$ cat src/rtl/dec_digit_accum_pkg.sv
// Shared constants for the serial decimal-digit accumulator: state encoding,
// digit width and default radix.
package dec_digit_accum_pkg;

  localparam logic [0:0] S_ACC = 1'b0;
  localparam logic [0:0] S_OUT = 1'b1;

  localparam int DIGIT_W   = 4;
  localparam int RADIX_DEF = 10;

  // Bits needed to count up to max_digits+1 accepted digits.
  function automatic int cnt_width(input int max_digits);
    return $clog2(max_digits + 2);
  endfunction

endpackage

$ cat src/rtl/dec_digit_accum_mac_step.sv
// dec_mac_step: one combinational acc*RADIX+digit step with bad-digit
// substitution and overflow / digit-count saturation detect.
module dec_mac_step
  import dec_digit_accum_pkg::*;
#(
  parameter int WIDTH      = 8,
  parameter int RADIX      = RADIX_DEF,
  parameter int MAX_DIGITS = 3,
  parameter int CNT_W      = 3
) (
  input  logic [WIDTH-1:0]   acc,
  input  logic [DIGIT_W-1:0] digit,
  input  logic [CNT_W-1:0]   cnt,
  output logic [WIDTH-1:0]   acc_nxt,
  output logic               ovf,
  output logic               bad_digit
);

  localparam int PW = WIDTH + 8;

  logic [DIGIT_W-1:0] digit_eff;
  logic [PW-1:0]      prod;
  logic [31:0]        cnt_inc;

  always_comb begin
    bad_digit = (32'(digit) >= 32'(RADIX));
    digit_eff = bad_digit ? '0 : digit;
    prod      = PW'(acc) * PW'(RADIX) + PW'(digit_eff);
    cnt_inc   = 32'(cnt) + 32'd1;
    ovf       = (prod > PW'({WIDTH{1'b1}})) || (cnt_inc > 32'(MAX_DIGITS));
    acc_nxt   = ovf ? '1 : prod[WIDTH-1:0];
  end

endmodule

$ cat src/rtl/dec_digit_accum.sv
// Serial MSD-first decimal digits -> WIDTH-bit binary; result registered on the last-digit
// accept, digit_ready low while the result waits for num_ready. DIGIT_COUNT_EN adds num_digits.
module dec_digit_accum
  import dec_digit_accum_pkg::*;
#(
  parameter int WIDTH      = 8,
  parameter int RADIX      = RADIX_DEF,
  parameter int MAX_DIGITS = 3
) (
  input  logic               clk,
  input  logic               rst_n,
  input  logic [DIGIT_W-1:0] digit,
  input  logic               digit_valid,
  input  logic               digit_last,
  output logic               digit_ready,
  output logic [WIDTH-1:0]   num,
  output logic               num_valid,
  input  logic               num_ready,
  output logic               err_digit,
  output logic               err_ovf
`ifdef DIGIT_COUNT_EN
  ,
  output logic [3:0]         num_digits
`endif
);

`ifdef DIGIT_COUNT_EN
  localparam int CNT_W   = 4;
  localparam int CNT_MAX = 15;
`else
  localparam int CNT_W   = cnt_width(MAX_DIGITS);
  localparam int CNT_MAX = MAX_DIGITS + 1;
`endif

  logic [0:0]       state_q, state_d;
  logic [WIDTH-1:0] acc_q, acc_d;
  logic [CNT_W-1:0] cnt_q, cnt_d, cnt_inc;
  logic [WIDTH-1:0] num_q, num_d;
  logic             err_digit_q, err_digit_d;
  logic             err_ovf_q, err_ovf_d;
  logic [CNT_W-1:0] num_cnt_q, num_cnt_d;

  logic [WIDTH-1:0] mac_acc;
  logic             mac_ovf;
  logic             mac_bad;
  logic             accept;
  logic             take;

  dec_mac_step #(
    .WIDTH      (WIDTH),
    .RADIX      (RADIX),
    .MAX_DIGITS (MAX_DIGITS),
    .CNT_W      (CNT_W)
  ) u_mac (
    .acc       (acc_q),
    .digit     (digit),
    .cnt       (cnt_q),
    .acc_nxt   (mac_acc),
    .ovf       (mac_ovf),
    .bad_digit (mac_bad)
  );

  assign digit_ready = (state_q == S_ACC);
  assign num_valid   = (state_q == S_OUT);
  assign accept      = digit_valid && digit_ready;
  assign take        = num_valid && num_ready;

  always_comb begin
    state_d     = state_q;
    acc_d       = acc_q;
    cnt_d       = cnt_q;
    num_d       = num_q;
    err_digit_d = err_digit_q;
    err_ovf_d   = err_ovf_q;
    num_cnt_d   = num_cnt_q;
    // Count saturates so the over-length condition stays true for long frames.
    cnt_inc     = (cnt_q == CNT_W'(CNT_MAX)) ? cnt_q : cnt_q + 1'b1;

    if (state_q == S_ACC) begin
      if (accept) begin
        cnt_d       = cnt_inc;
        err_digit_d = err_digit_q | mac_bad;
        err_ovf_d   = err_ovf_q | mac_ovf;
        acc_d       = (err_ovf_q || mac_ovf) ? '1 : mac_acc;
        if (digit_last) begin
          num_d     = acc_d;
          num_cnt_d = cnt_d;
          state_d   = S_OUT;
        end
      end
    end else if (take) begin
      state_d     = S_ACC;
      acc_d       = '0;
      cnt_d       = '0;
      err_digit_d = 1'b0;
      err_ovf_d   = 1'b0;
    end
  end

  always_ff @(posedge clk or negedge rst_n) begin
    if (!rst_n) begin
      state_q     <= S_ACC;
      acc_q       <= '0;
      cnt_q       <= '0;
      num_q       <= '0;
      err_digit_q <= 1'b0;
      err_ovf_q   <= 1'b0;
      num_cnt_q   <= '0;
    end else begin
      state_q     <= state_d;
      acc_q       <= acc_d;
      cnt_q       <= cnt_d;
      num_q       <= num_d;
      err_digit_q <= err_digit_d;
      err_ovf_q   <= err_ovf_d;
      num_cnt_q   <= num_cnt_d;
    end
  end

  assign num       = num_q;
  assign err_digit = err_digit_q;
  assign err_ovf   = err_ovf_q;

`ifdef DIGIT_COUNT_EN
  assign num_digits = num_cnt_q;
`endif

endmodule
$ cat config.mk
export PLATFORM = ihp-sg13g2
export DESIGN_NAME = dec_digit_accum
export DESIGN_NICKNAME = d
export VERILOG_FILES = /design/src/rtl/dec_digit_accum_pkg.sv /design/src/rtl/dec_digit_accum_mac_step.sv /design/src/rtl/dec_digit_accum.sv
export SDC_FILE = /design/constraint.sdc
export NUM_CORES = 1
export LEC_CHECK = 0
export ABC_AREA = 1
export BUFFER_PORTS_ARGS = -buffer_cell sg13g2_buf_2
export CAP_MARGIN = 5
export CORE_MARGIN = 20
export CORE_UTILIZATION = 51
export CTS_BUF_LIST = sg13g2_buf_8
export CTS_CLUSTER_SIZE = 4
export DETAILED_ROUTE_END_ITERATION = 12
export PLACE_DENSITY = 0.73
export SETUP_SLACK_MARGIN = 0.3
export SKIP_CTS_REPAIR_TIMING = 1
export SYNTH_ARGS = -nofsm -noshare
export SYNTH_HDL_FRONTEND = slang
export SYNTH_SLANG_ARGS = --single-unit
$ cat constraint.sdc
create_clock -name clk -period 2.4 [get_ports clk]
set_clock_uncertainty 0.2 [all_clocks]
set_input_delay 0.48 -clock clk [delete_from_list [all_inputs] [get_ports clk]]
set_output_delay 0.48 -clock clk [all_outputs]
set_load 0.05 [all_outputs]
# After elaboration in Yosys (flattened, before gate mapping)
# Cells that the tools add are included.
[op_classes] addsub=3 mul=1 magnitude_cmp=3 eq_ne=3 muxes=19 n_bitwise=3 reduce_logical=8
[op_table] operator="two-way mux 8 bit" n=5
[op_table] operator="> comparator 32 x 2 -> 1 bit (second input constant)" n=1
[op_table] operator="> comparator 16 x 8 -> 1 bit (second input constant)" n=1
[op_table] operator="adder 12 x 4 -> 13 bit" n=1
[op_table] operator="two-way mux 3 bit" n=4
[op_table] operator="multiplier 8 x 3 -> 11 bit (second input constant)" n=1
[op_table] operator="two-way mux 1 bit" n=9
[op_table] operator="AND reduction 3 bit" n=2
[op_table] operator="adder 3 x 1 -> 4 bit (second input constant)" n=1
[op_table] operator="greater-or-equal comparator 4 bit (second input constant)" n=1
[op_table] operator="two-way mux 4 bit" n=1
[op_table] operator="adder 3 x 1 -> 3 bit (second input constant)" n=1
[op_table] operator="equality test 3 bit (second input constant)" n=1
[op_table] operator="logical AND 1 bit" n=2
[op_table] operator="logical OR 1 bit" n=2
[op_table] operator="inequality test 2 x 1 -> 1 bit (second input constant)" n=1
[op_table] operator="inequality test 2 bit (second input constant)" n=1
[op_table] operator="bitwise OR 1 bit" n=2
[op_table] operator="AND reduction 2 bit" n=1
[op_table] operator="nonzero test 2 bit" n=1
[op_table] operator="inverter 1 bit" n=1
[totals] ff_bits=22 in_bits=9 output_inout_bits=12 wordCells=46

# Depth between registers and ports, before layout
# Gate-level depths: netlist of the first run.
[depth] depth_word=9 ltp_mapped=16 depth_no_buf=16

# Modules after synthesis
# From an unflattened synthesis of the first run, not the netlist that was laid out.
[hier_totals] cells_unflattened=250 hier_area_um2=3039.1
[by_module_without_submodules] mod="dec_digit_accum" instances=1 cells_each=112 area_each_um2=1801.7 seq_area_each_um2=1077.8
[by_module_without_submodules] mod="dec_mac_step" instances=1 cells_each=138 area_each_um2=1237.4 seq_area_each_um2=0.0

# Worst setup path before layout of the first run
# OpenSTA, ideal clock, no wires.
[synth_timing] path_kind="in2reg" from="in digit[2]" to="reg num_q[0] (netlist: num[0])" setup_ns=0.120 arrival_ns=1.580 required_ns=2.080 slack_ns=0.501 cell_stages=14 n_path_buf=0 cell_sequence="inv_1 -> o21ai_1 -> nand2_1 -> nor2_1 -> nand2_1 -> nand2_1 -> nand3b_1 -> nor2b_2 -> nand3_1 -> nand2_1 -> nor2b_2 -> nand3_1 -> nand2_1 -> nand2_1"
[synth_via] elab_chain_cells=7 word_cells_on_any_way=8 classes_between="add/sub: 1; order compare: 2; mux: 3; reduce/logical: 2"
[synth_lines] element="start, declared" line="dec_digit_accum.sv:12" source="input logic [DIGIT_W-1:0] digit,"
[synth_lines] element="greater-or-equal comparator 4 bit" line="dec_digit_accum_mac_step.sv:26" source="bad_digit = (32'(digit) >= 32'(RADIX));"
[synth_lines] element="two-way mux 4 bit *" line="dec_digit_accum_mac_step.sv:27" source="digit_eff = bad_digit ? '0 : digit;"
[synth_lines] element="adder 12 x 4 -> 13 bit *" line="dec_digit_accum_mac_step.sv:28" source="prod = PW'(acc) * PW'(RADIX) + PW'(digit_eff);"
[synth_lines] element="> comparator 16 x 8 -> 1 bit" line="dec_digit_accum_mac_step.sv:30" source="ovf = (prod > PW'({WIDTH{1'b1}})) || (cnt_inc > 32'(MAX_DIGITS));"
[synth_lines] element="logical OR 1 bit" line="dec_digit_accum_mac_step.sv:30"
[synth_lines] element="two-way mux 8 bit or logical OR 1 bit (tied branches)" line="dec_digit_accum_mac_step.sv:31, dec_digit_accum.sv:84"
[synth_lines] element="two-way mux 8 bit *" line="dec_digit_accum.sv:84" source="acc_d = (err_ovf_q || mac_ovf) ? '1 : mac_acc;"
[synth_lines] element="end signal, assigned" line="dec_digit_accum.sv:113" source="num_q <= num_d;"
[synth_lines] element="end, declared" line="dec_digit_accum.sv:38" source="logic [WIDTH-1:0] num_q, num_d;"
# Every way passes the cells marked *; elsewhere a longest branch is shown, timed or not.
# A chain may end at the register's enable or synchronous reset.

# Final worst setup path of the first run
[layout_timing] from="reg acc_q[3]" to="reg num_q[5] (netlist: num[5])"
[layout_via] elab_chain_cells=6 word_cells_on_any_way=7 classes_between="add/sub: 1; mul: 1; order compare: 1; mux: 2; reduce/logical: 2"
[layout_lines] element="start, declared" line="dec_digit_accum.sv:36" source="logic [WIDTH-1:0] acc_q, acc_d;"
[layout_lines] element="start signal, assigned" line="dec_digit_accum.sv:103" source="acc_q <= '0;"
[layout_lines] element="start signal, assigned" line="dec_digit_accum.sv:111" source="acc_q <= acc_d;"
[layout_lines] element="multiplier 8 x 3 -> 11 bit *" line="dec_digit_accum_mac_step.sv:28"
[layout_lines] element="adder 12 x 4 -> 13 bit *" line="dec_digit_accum_mac_step.sv:28"
[layout_lines] element="> comparator 16 x 8 -> 1 bit" line="dec_digit_accum_mac_step.sv:30"
[layout_lines] element="logical OR 1 bit" line="dec_digit_accum_mac_step.sv:30"
[layout_lines] element="two-way mux 8 bit or logical OR 1 bit (tied branches)" line="dec_digit_accum_mac_step.sv:31, dec_digit_accum.sv:84"
[layout_lines] element="two-way mux 8 bit *" line="dec_digit_accum.sv:84"
# Marks and branches as above.

==> results of run 1 <==
## stage by stage
stage | utilization, % | power (W) | setup slack, ns
floorplan | - | 0.000965 | 0.501
global placement | 59.0 | 0.00106 | 0.216
detailed placement | 59.0 | 0.00107 | 0.153
CTS | 61.7 | 0.00133 | 0.303
global route | 67.3 | 0.00146 | 0.261
finish | 67.3 | 0.00139 | 0.404
## placed cells by master (no fill, tap or decap), types with 7 or more instances in the layout
master	instances
xnor2_1	13
buf_8	7
nand3_1	17
nand2_2	7
buf_2	19
o21ai_1	8
inv_1	17
dfrbpq_1	19
nand2_1	83
buf_1	27
## logic make-up (layout without fill, tap and decap cells)
family | Yosys count | in the layout | synth area share [%]
AO/OA/AOI/OAI | 12 | 12 | 4.23
XOR/XNOR | 18 | 18 | 10.0
buffers and inverters | 20 | 76 | 4.31
flip-flops | 22 | 22 | 41.3
AND/OR/NAND/NOR | 132 | 132 | 40.2
## path summary, 6_finish.rpt
kind / start / end / slack (ns) / depth (start not counted)
hold / removal: num[4] / num[4] / 0.09 / 2
min in group asynchronous: rst_n / num[3] / 0.32 / 1
setup / recovery: acc_q[3] / num[5] / 0.40 / 19
setup reg to reg: acc_q[3] / num[5] / 0.40 / 19
hold reg to reg: num[4] / num[4] / 0.09 / 2
max in group asynchronous: rst_n / cnt_q[0] / 1.16 / 3
## final cells by class
class                      count  area share (%)
clock buffer                   5            3.62
timing repair buffer          49            14.2
clock inverter                 2           0.334
sequential                    22            33.3
multi-input combinational    162            44.6
inverter                      20            3.96
## sequential cells by signal, indices dropped and copies added (netlist names)
signal,flops
num_valid,1
num,8
acc_q,8
err_digit,1
err_ovf,1
cnt_q,3
## layer usage
layer   share of wire, %  vias to the layer above  GRT usage, %
Metal1                 -                      774             -
Metal2                53                      670          15.3
Metal3                37                       68          8.12
Metal4               9.4                        0         0.235
Metal5                 0                        -             0
## power breakdown
part	total, W	switching (W)	internal [W]
clock network	0.000249	0.0000927	0.000156
registers	0.000640	0.0000483	0.000592
logic	0.000505	0.000303	0.000202
total	0.00139	0.000444	0.000949
## worst max-delay path, delay by kind of cell, from the launching register on
family | cells | cell delay (ns)
xor+xnor | 1 | 0.17
buf+inv | 11 | 0.76
flops | 1 | 0.22
simple gates | 7 | 0.53
==> metrics.md, run 1 <==
| Metric | Value |
|---|---|
| Worst path required time | 2.23 ns |
| Most frequent CP cell | buf_1 |
| Detailed Routing Iterations Pass 1 | 4 |
| Count leader, synth | nand2_1 |
| Area leader, netlist | dfrbpq_1 |
| Synth top area share | about two fifths |
| CTS sink cnt | 22 |
| Gr ovfl total | 0 |
| Initial antenna violation count | 0 |
| ANT cells | 0 |
| Unrepaired setup endpoints after global routing | true |
| Hold Crit Class | reg -> reg |
| Cell chain of the critical path | xor2_1, nand3_1, buf_1, buf_1, buf_1, buf_1, buf_1, buf_1, buf_1, buf_1, buf_1, buf_1, buf_1, nand2_1, nand2_1, nand2_1, nand3_1, nand2_1, nand2_1 |
| Die span in y | roughly 110 um |
| Fin crit share | 83.2% |
| Post-Synthesis Cells | 204 |
| Number of global-route vias before repair | between 1000 and 1500 |
| Number of max-cap violations | 0 |
| Routed WL | approximately 5.4 mm |
| Worst-path clk slew | approximately 0.03 ns |
| Outcome | complete, no violations |
| PortBufs | 20 |
| FMAX | around 500 MHz |
| # IOs | 21 |
| Fin. max-slew vios | 0 |
| Fin area | between 3000 and 4000 um^2 |
| Area grow syn2layout | 24.6% |
| Fill cell count | 249 |
| Leakage | ~120 nW |
| Worst setup EP type | flip-flop |
| Maximum vdd drop | approximately 3900 uV |
| Total number of vias | about 1500 |
| Syn_area_per_cell | between 10 and 15 um^2 |
| Setup violations, final | 0 |
| Cell Rows | 18 |
| Synthesized net count | 213 |
| Final min period | about 2 ns |
| Metal3 WL post-DR | around 2 mm |
| Fraction of layout cells with a size suffix above 1 | 18.5% |
| Total track usage | ~5.7% |
| Largest net degree at the start of global routing | 9 |
| Nets | about 270 |
| Tightest Pin Transition | ~0.28 ns |
| Worst-Skew Late Latency | 0.14 ns |
| Cts bufs inserted | 5 |
| Detail Route Antenna Nets | 0 |
| #FFs+latches synth | 22 |
| Placed Instance Area | approximately 2900 um^2 |
| Routed WL per cell | between 20 and 25 um |
| H-Tree Depth | 2 |
| GP Congestion | about 0.49 |
| Max stage delay on crit path | around 0.22 ns |
| Max clock buf depth | 2 |
| First-pass GRT wire length | 7.83 mm |
| Core area | approximately 4800 um^2 |
| Crit path DAT | roughly 1.8 ns |
| Synth cell count leaders | 87 x nand2_1, 22 x dfrbpq_1, 18 x inv_1 |
| Clock tree root buffer cell | buf_8 |
| Final Hold Slack | about 0.094 ns |
| Initial DRC count | around 120 |
| Slowest-stage cell, CP | dfrbpq_2 |
| Worst slew margin | approximately nine tenths |
| Post-synthesis sequential area ratio | between 40% and 50% |
| Cell Pwr Density | about 430 nW/um^2 |
| Die width | 112 um |
| Initial Util | 54.1% |
| Detailed Place HPWL | about 3.8 mm |
| Yosys warns | 1 |
| Multi-input gate area | between 1000 and 1500 um^2 |
| Max-fanout violation count | 0 |
| Mapped Area | 2610 um^2 |
| Post-synth top flop | dfrbpq_1 |
| Die Area | roughly 12000 um^2 |
| CTS tree | built |
| Storage cell area | between 1000 and 1500 um^2 |
| WS Path Type | reg -> reg |
| Avg Vias per Cell | ~5.8 |
| Total negative slack | 0 ns |
| Post-synth cell types | 18 |
| Final Hold Viols | 0 |
| WL Metal4 | about 500 um |
| CP max FO | 5 |
| Placed insts | around 230 |
| DRC viols | 0 |
| Non-filler instance count after layout | between 200 and 300 |
| Ranking of synthesized cells by area | dfrbpq_1 41%, nand2_1 24%, xnor2_1 7.2% |
| Wl on Metal2 | roughly 2.9 mm |
| # Taps | 0 |
| Critical Path Start Type | flip-flop |
Note: power is estimated with default switching activity, not from simulation.
==> inputs of run 2 (changes only) <==
==> constraint.sdc (replaced) <==
create_clock -name clk -period 2.03 [get_ports clk]
set_clock_uncertainty 0.2 [all_clocks]
set_input_delay 0.406 -clock clk [delete_from_list [all_inputs] [get_ports clk]]
set_output_delay 0.406 -clock clk [all_outputs]
set_load 0.05 [all_outputs]
==> run 2 against run 1 <==
Cell count rose by 3.8%. Largest cell class unchanged. Clock-buffer cell count unchanged. Non-clock buffer count rose by 10. Wire length is 2.4% higher. Combinational power is 25% higher. Sequential share of layout area shrank 0.88 points. Design area up 3.1%. First-iteration DRC count shrank 16%. Critical endpoint is now acc_q[0]. Hold slack lost 0.0024 ns. Critical path depth shrank 3.
==> metrics.md, run 2 (synthesis results as in run 1) <==
| Metric | Value |
|---|---|
| Outcome | complete, no violations |
| Fin crit share | 92.5% |
| Fin area | 3350 um^2 (+3.1%) |
| Unrepaired setup endpoints after global routing | true |
| Placed Instance Area | 2950 um^2 (+3.4%) |
| Tightest Pin Transition | 0.221 ns (-0.0549 ns) |
| Worst-Skew Late Latency | 0.14 ns (about the same) |
| WS Path Type | in -> reg |
| Leakage | 113 nW (-4.3%) |
| Fin. max-slew vios | 0 (unchanged) |
| GP Congestion | 0.495 (+0.26%) |
| Core area | 4830 um^2 (unchanged) |
| Die Area | 12400 um^2 (unchanged) |
| Setup violations, final | 0 (unchanged) |
| Combinational Power Share | 37.6% (+1.4 points) |
| Worst slew margin | 91.2% (+2.2 points) |
| Routed WL | 5.55 mm (+2.4%) |
| Hold Crit Class | reg -> reg |
| Critical Path Start Type | input pin |
| Initial DRC count | 103 (-16%) |
| # IOs | 21 (unchanged) |
| Wl on Metal2 | 3.14 mm (+8.6%) |
| Fraction of layout cells with a size suffix above 1 | 20.0% (+1.5 points) |
| Die span in y | 112 um (unchanged) |
| Worst-path clk slew | 0.03 ns (about the same) |
| Part of the power in registers | 45.0% (-0.9 points) |
| CTS sink cnt | 22 (unchanged) |
| Non-filler instance count after layout | 270 (+3.8%) |
| Max-fanout violation count | 0 (unchanged) |
| # Taps | 0 (unchanged) |
| Max clock buf depth | 2 (unchanged) |
| DRC viols | 0 (unchanged) |
| Largest net degree at the start of global routing | 9 (unchanged) |
| Detailed Place HPWL | 4.09 mm (+8.5%) |
| Sw power | 0.000537 W (+21%) |
| Initial antenna violation count | 0 (unchanged) |
| Total number of vias | 1534 (+1.5%) |
| Clock tree root buffer cell | buf_8 |
| WL Metal4 | 283 um (-44%) |
| Cell Pwr Density | 500 nW/um^2 (+17%) |
| Metal3 WL post-DR | 2.13 mm (+5.3%) |
| Detailed Routing Iterations Pass 1 | 4 (unchanged) |
| FMAX | between 500 and 600 MHz |
| H-Tree Depth | 2 (unchanged) |
| ANT cells | 0 (unchanged) |
| CTS tree | built |
| Cts bufs inserted | 5 (unchanged) |
| Switching part of the total | 32.0% (+0.13 points) |
| Final Hold Viols | 0 (unchanged) |
| Clock Power Share | 17.5% (-0.4 points) |
| Total track usage | 5.92% (+0.25 points) |
| Routed WL per cell | 20.6 um (-1.4%) |
| Gr ovfl total | 0 (unchanged) |
| Commonest non-fill, non-tap cell in the layout | nand2_1 |
| Avg Vias per Cell | 5.68 (-2.3%) |
| Flop-to-flop setup slack | 0.19 ns (-0.21 ns) |
| Number of global-route vias before repair | 1438 (+4.9%) |
| Pint | 0.00114 W (+20%) |
| Final min period | 1.88 ns |
| First-pass GRT wire length | 8.30 mm (+6.1%) |
| Maximum vdd drop | 5590 uV (+45%) |
| Area grow syn2layout | 28.4% |
| Die width | 112 um (unchanged) |
| Most frequent cells in the layout | 80 x nand2_1, 36 x buf_1, 19 x buf_2 |
| Detail Route Antenna Nets | 0 (unchanged) |
| Initial Util | 54.1% (unchanged) |
| Worst path required time | 1.85 ns (-0.38 ns) |
| CP max FO | 8 (+3) |
| Nets | 279 (+3.7%) |
| Total negative slack | 0 ns (unchanged) |
| Cell Rows | 18 (unchanged) |
| Crit path DAT | 1.70 ns (-0.12 ns) |
| Number of max-cap violations | 0 (unchanged) |
| Placed insts | 239 (+3.0%) |
| Worst setup EP type | flip-flop |
| PortBufs | 20 (unchanged) |
## run 2: final timing paths
path / endpoint / cells after the start / startpoint
min in group asynchronous: acc_q[3] / 2 / rst_n
worst max-delay path: acc_q[0] / 16 / digit[2]
worst min register to register: num[6] / 2 / num[6]
worst max register to register: acc_q[0] / 14 / acc_q[3]
max in group asynchronous: acc_q[5] / 2 / rst_n
worst min-delay path: num[6] / 2 / num[6]
## run 2: per-stage QoR
stage	total power (W)	setup WS [ns]	util, %	hold WS (ns)
2_1_floorplan	0.00114	0.237	-	0.100
3_3_place_gp	0.00127	0.0543	61.0	0.0845
3_5_place_dp	0.00129	-0.0110	61.0	0.0861
4_1_cts	0.00159	0.0771	63.7	0.0934
5_1_grt	0.00176	0.0240	69.4	0.110
6_report	0.00168	0.152	69.4	0.0914
## run 2: critical path, stage by stage
cell	delay (ns)
buf_16	0.05
inv_8	0.02
o21ai_1	0.11
nand2_2	0.08
nor2_2	0.08
nand2_2	0.07
nand2_2	0.06
nand3b_1	0.13
nor2b_2	0.11
nand3_1	0.09
nand2_1	0.04
nor2b_2	0.13
buf_8	0.10
nand3_1	0.10
nand2_1	0.07
nand2_1	0.06
## run 2: cell type report
cell class / instances / area [um^2]
Clock inverter: 2 / 10.9
Multi-Input combinational cell: 162 / 1470
Sequential cell: 22 / 1090
Timing Repair Buffer: 59 / 541
Inverter: 20 / 131
Clock buffer: 5 / 118
Fill cell: 244 / 1480
## run 2: power by group through the flow
| stage | clock network [W] | logic [W] | registers (W) |
|---|---|---|---|
| after floorplan | 0 | 0.000341 | 0.000803 |
| after global placement | 0 | 0.000520 | 0.000751 |
| after detailed placement | 0 | 0.000536 | 0.000754 |
| after CTS | 0.000298 | 0.000542 | 0.000749 |
| after global routing | 0.000312 | 0.000687 | 0.000761 |
| final | 0.000294 | 0.000630 | 0.000754 |
## run 2: per-layer routing
metal	GRT usage, %	vias to the layer above	share of wire (%)
Metal4	0	0	5.1
Metal2	15.9	697	57
Metal5	0	-	0
Metal3	8.70	41	38
Metal1	-	796	-
==> inputs of run 3 (changes only) <==
--- a/config.mk
+++ b/config.mk
@@ -9,11 +9,10 @@
 export BUFFER_PORTS_ARGS = -buffer_cell sg13g2_buf_2
 export CAP_MARGIN = 5
 export CORE_MARGIN = 20
-export CORE_UTILIZATION = 51
+export CORE_UTILIZATION = 30
 export CTS_BUF_LIST = sg13g2_buf_8
 export CTS_CLUSTER_SIZE = 4
 export DETAILED_ROUTE_END_ITERATION = 12
-export PLACE_DENSITY = 0.73
 export SETUP_SLACK_MARGIN = 0.3
 export SKIP_CTS_REPAIR_TIMING = 1
 export SYNTH_ARGS = -nofsm -noshare
==> run 3 against run 2 <==
Largest power group unchanged. Wire length shrank 6.2%. Combinational power shrank 3%. Cell count fell by 3.3%. Non-clock buffer count is 9 lower. Clock-buffer cell count unchanged. Via count down 7.4%. First-iteration DRC count shrank 40%. Power shrank 1.0%.
==> metrics.md, run 3 (synthesis results as in run 1) <==
| Metric | Value |
|---|---|
| Outcome | complete, no violations |
| Routed WL per cell | 19.9 um (-3.0%) |
| PortBufs | 20 (unchanged) |
| # Taps | 0 (unchanged) |
| Cell Pwr Density | 510 nW/um^2 (+1.9%) |
| Area grow syn2layout | 24.7% |
| Maximum vdd drop | 4230 uV (-24%) |
| Sw power | 0.000526 W (-2.0%) |
| Clock Power Share | 17.9% (+0.4 points) |
| Fraction of layout cells with a size suffix above 1 | 21.1% (+1.1 points) |
| Fin. max-slew vios | 0 (unchanged) |
| Flop-to-flop setup slack | 0.18 ns (about the same) |
| Fill cell count | 519 (+110%) |
| WS Path Type | reg -> reg |
| Final Hold Viols | 0 (unchanged) |
| Most frequent cells in the layout | 79 x nand2_1, 26 x buf_1, 21 x buf_2 |
| H-Tree Depth | 2 (unchanged) |
| CP max FO | 8 (unchanged) |
| Crit path DAT | 1.67 ns (-0.03 ns) |
| Initial antenna violation count | 0 (unchanged) |
| Nets | 270 (-3.2%) |
| Clock tree root buffer cell | buf_8 |
| Max clock buf depth | 2 (unchanged) |
| Hold Crit Class | reg -> reg |
| FF-to-FF Start | acc_q[3] |
| Worst-Skew Late Latency | 0.14 ns (about the same) |
| Cell Rows | 23 (+5) |
| Total track usage | 3.97% (-2.0 points) |
| Slowest-stage cell, CP | dfrbpq_2 |
| Fin area | 3260 um^2 (-2.9%) |
| Final Hold Slack | 0.0890 ns (-0.00243 ns) |
| GP Congestion | 0.482 (-2.7%) |
| Gr ovfl total | 0 (unchanged) |
| Worst slew margin | 91.3% (about the same) |
| Number of global-route vias before repair | 1409 (-2.0%) |
| Hold Crit Start | num[7] |
| Worst path required time | 1.86 ns (about the same) |
| Die Area | 17800 um^2 (+43%) |
| Placed insts | 239 (unchanged) |
| Worst-path clk slew | 0.03 ns (about the same) |
| Critical Path Start Type | flip-flop |
| Initial DRC count | 62 (-40%) |
| Combinational Power Share | 36.8% (-0.8 points) |
| Core area | 8100 um^2 (+67%) |
| Total number of vias | 1420 (-7.4%) |
| CTS tree | built |
| Unrepaired setup endpoints after global routing | true |
| Setup violations, final | 0 (unchanged) |
| Crit path depth | 12 (-4) |
| Die width | 133 um (+19%) |
| Cts bufs inserted | 5 (unchanged) |
| Worst setup EP type | flip-flop |
| Worst r2r dst | acc_q[7] |
| Initial Util | 32.3% (-22 points) |
| Number of max-cap violations | 0 (unchanged) |
| CTS sink cnt | 22 (unchanged) |
| Detail Route Antenna Nets | 0 (unchanged) |
| Routed WL | 5.21 mm (-6.2%) |
| FMAX | 541 MHz (+1.5%) |
| Largest net degree at the start of global routing | 9 (unchanged) |
| Switching part of the total | 31.7% (-0.31 points) |
| DRC viols | 0 (unchanged) |
| Max stage delay on crit path | 0.23 ns (+0.10 ns) |
| ANT cells | 0 (unchanged) |
| Reg2reg path depth | 12 (-2) |
| Fin crit share | 91.1% (-1.4 points) |
| Die span in y | 133 um (+19%) |
| Total negative slack | 0 ns (unchanged) |
| Avg Vias per Cell | 5.44 (-4.2%) |
| # IOs | 21 (unchanged) |
| Cell chain of the critical path | xor2_1, nand3_1, nand2_2, xnor2_1, nor2b_2, nand3_1, nand2_1, nor2b_2, buf_8, nand3_1, nand2_1, nand2_1 |
| Worst setup path end | acc_q[7] |
| Commonest non-fill, non-tap cell in the layout | nand2_1 |
| Leakage | 319 nW (+180%) |
| First-pass GRT wire length | 7.91 mm (-4.8%) |
| Cell family with most CP delay | simple AND/OR/NAND/NOR gates |
| Worst path bufs/invs | 1 (-2) |
| Non-filler instance count after layout | 261 (-3.3%) |
| Worst setup path startpoint | acc_q[3] |
| Detailed Place HPWL | 3.88 mm (-5.1%) |
| Final min period | 1.85 ns (-0.0287 ns) |
| Tightest Pin Transition | 0.219 ns (-0.00175 ns) |
| Detailed Routing Iterations Pass 1 | 4 (unchanged) |
| Pint | 0.00113 W (-0.57%) |
| Max-fanout violation count | 0 (unchanged) |
| Part of the power in registers | 45.3% (+0.3 points) |
| Placed Instance Area | 2950 um^2 (unchanged) |
[run 3: cell types whose count changed in the layout (fill, tap and decap cells not counted), sizes merged]
cell | before | now
buf | 64 | 55
[run 3: worst reg2reg max path: cells and delay by family (launching register included)]
kind | cells | stage delay [ns]
simple gates | 9 | 0.90
xor+xnor | 2 | 0.32
buf+inv | 1 | 0.09
flops | 1 | 0.23
[run 3: cell type report]
| type | instances | area [um^2] | share of cell area (%) |
|---|---|---|---|
| Multi-Input combinational cell | 162 | 1470 | 45.2 |
| Clock inverter | 2 | 10.9 | 0.334 |
| Clock buffer | 5 | 118 | 3.62 |
| Inverter | 20 | 131 | 4.01 |
| Sequential cell | 22 | 1090 | 33.3 |
| Timing Repair Buffer | 50 | 441 | 13.5 |
[run 3: power by group through the flow]
stage                     sequential, W  clock, W  combinational, W
after detailed placement       0.000754         0          0.000532
after global placement         0.000754         0          0.000525
after floorplan                0.000803         0          0.000341
final                          0.000752  0.000298          0.000612
after CTS                      0.000750  0.000302          0.000534
after global routing           0.000760  0.000318          0.000674
[run 3: how the worst min path moves through the flow]
stage,to,depth (start not counted),slack (ns)
after floorplan,acc_q[7],2,0.10
after global placement,num[4],2,0.08
after detailed placement,num[7],2,0.09
after CTS,num[6],2,0.09
after global routing,num[7],2,0.11
final,num[7],2,0.09
[run 3: layer usage]
metal / global-route usage [%] / vias to the layer above / wire [um]
Metal1: - / 774 / -
Metal5: 0 / - / 0
Metal2: 9.39 / 630 / 2820
Metal3: 6.79 / 16 / 2320
Metal4: 0 / 0 / 74
[run 3: stage by stage]
step	utilization [%]	worst slack (ns)	power, W
global placement	36.4	0.0540	0.00128
finish	40.3	0.180	0.00166
global route	40.3	0.0554	0.00175
detailed placement	36.4	0.0422	0.00129
floorplan	-	0.237	0.00114
CTS	38.0	0.0986	0.00159
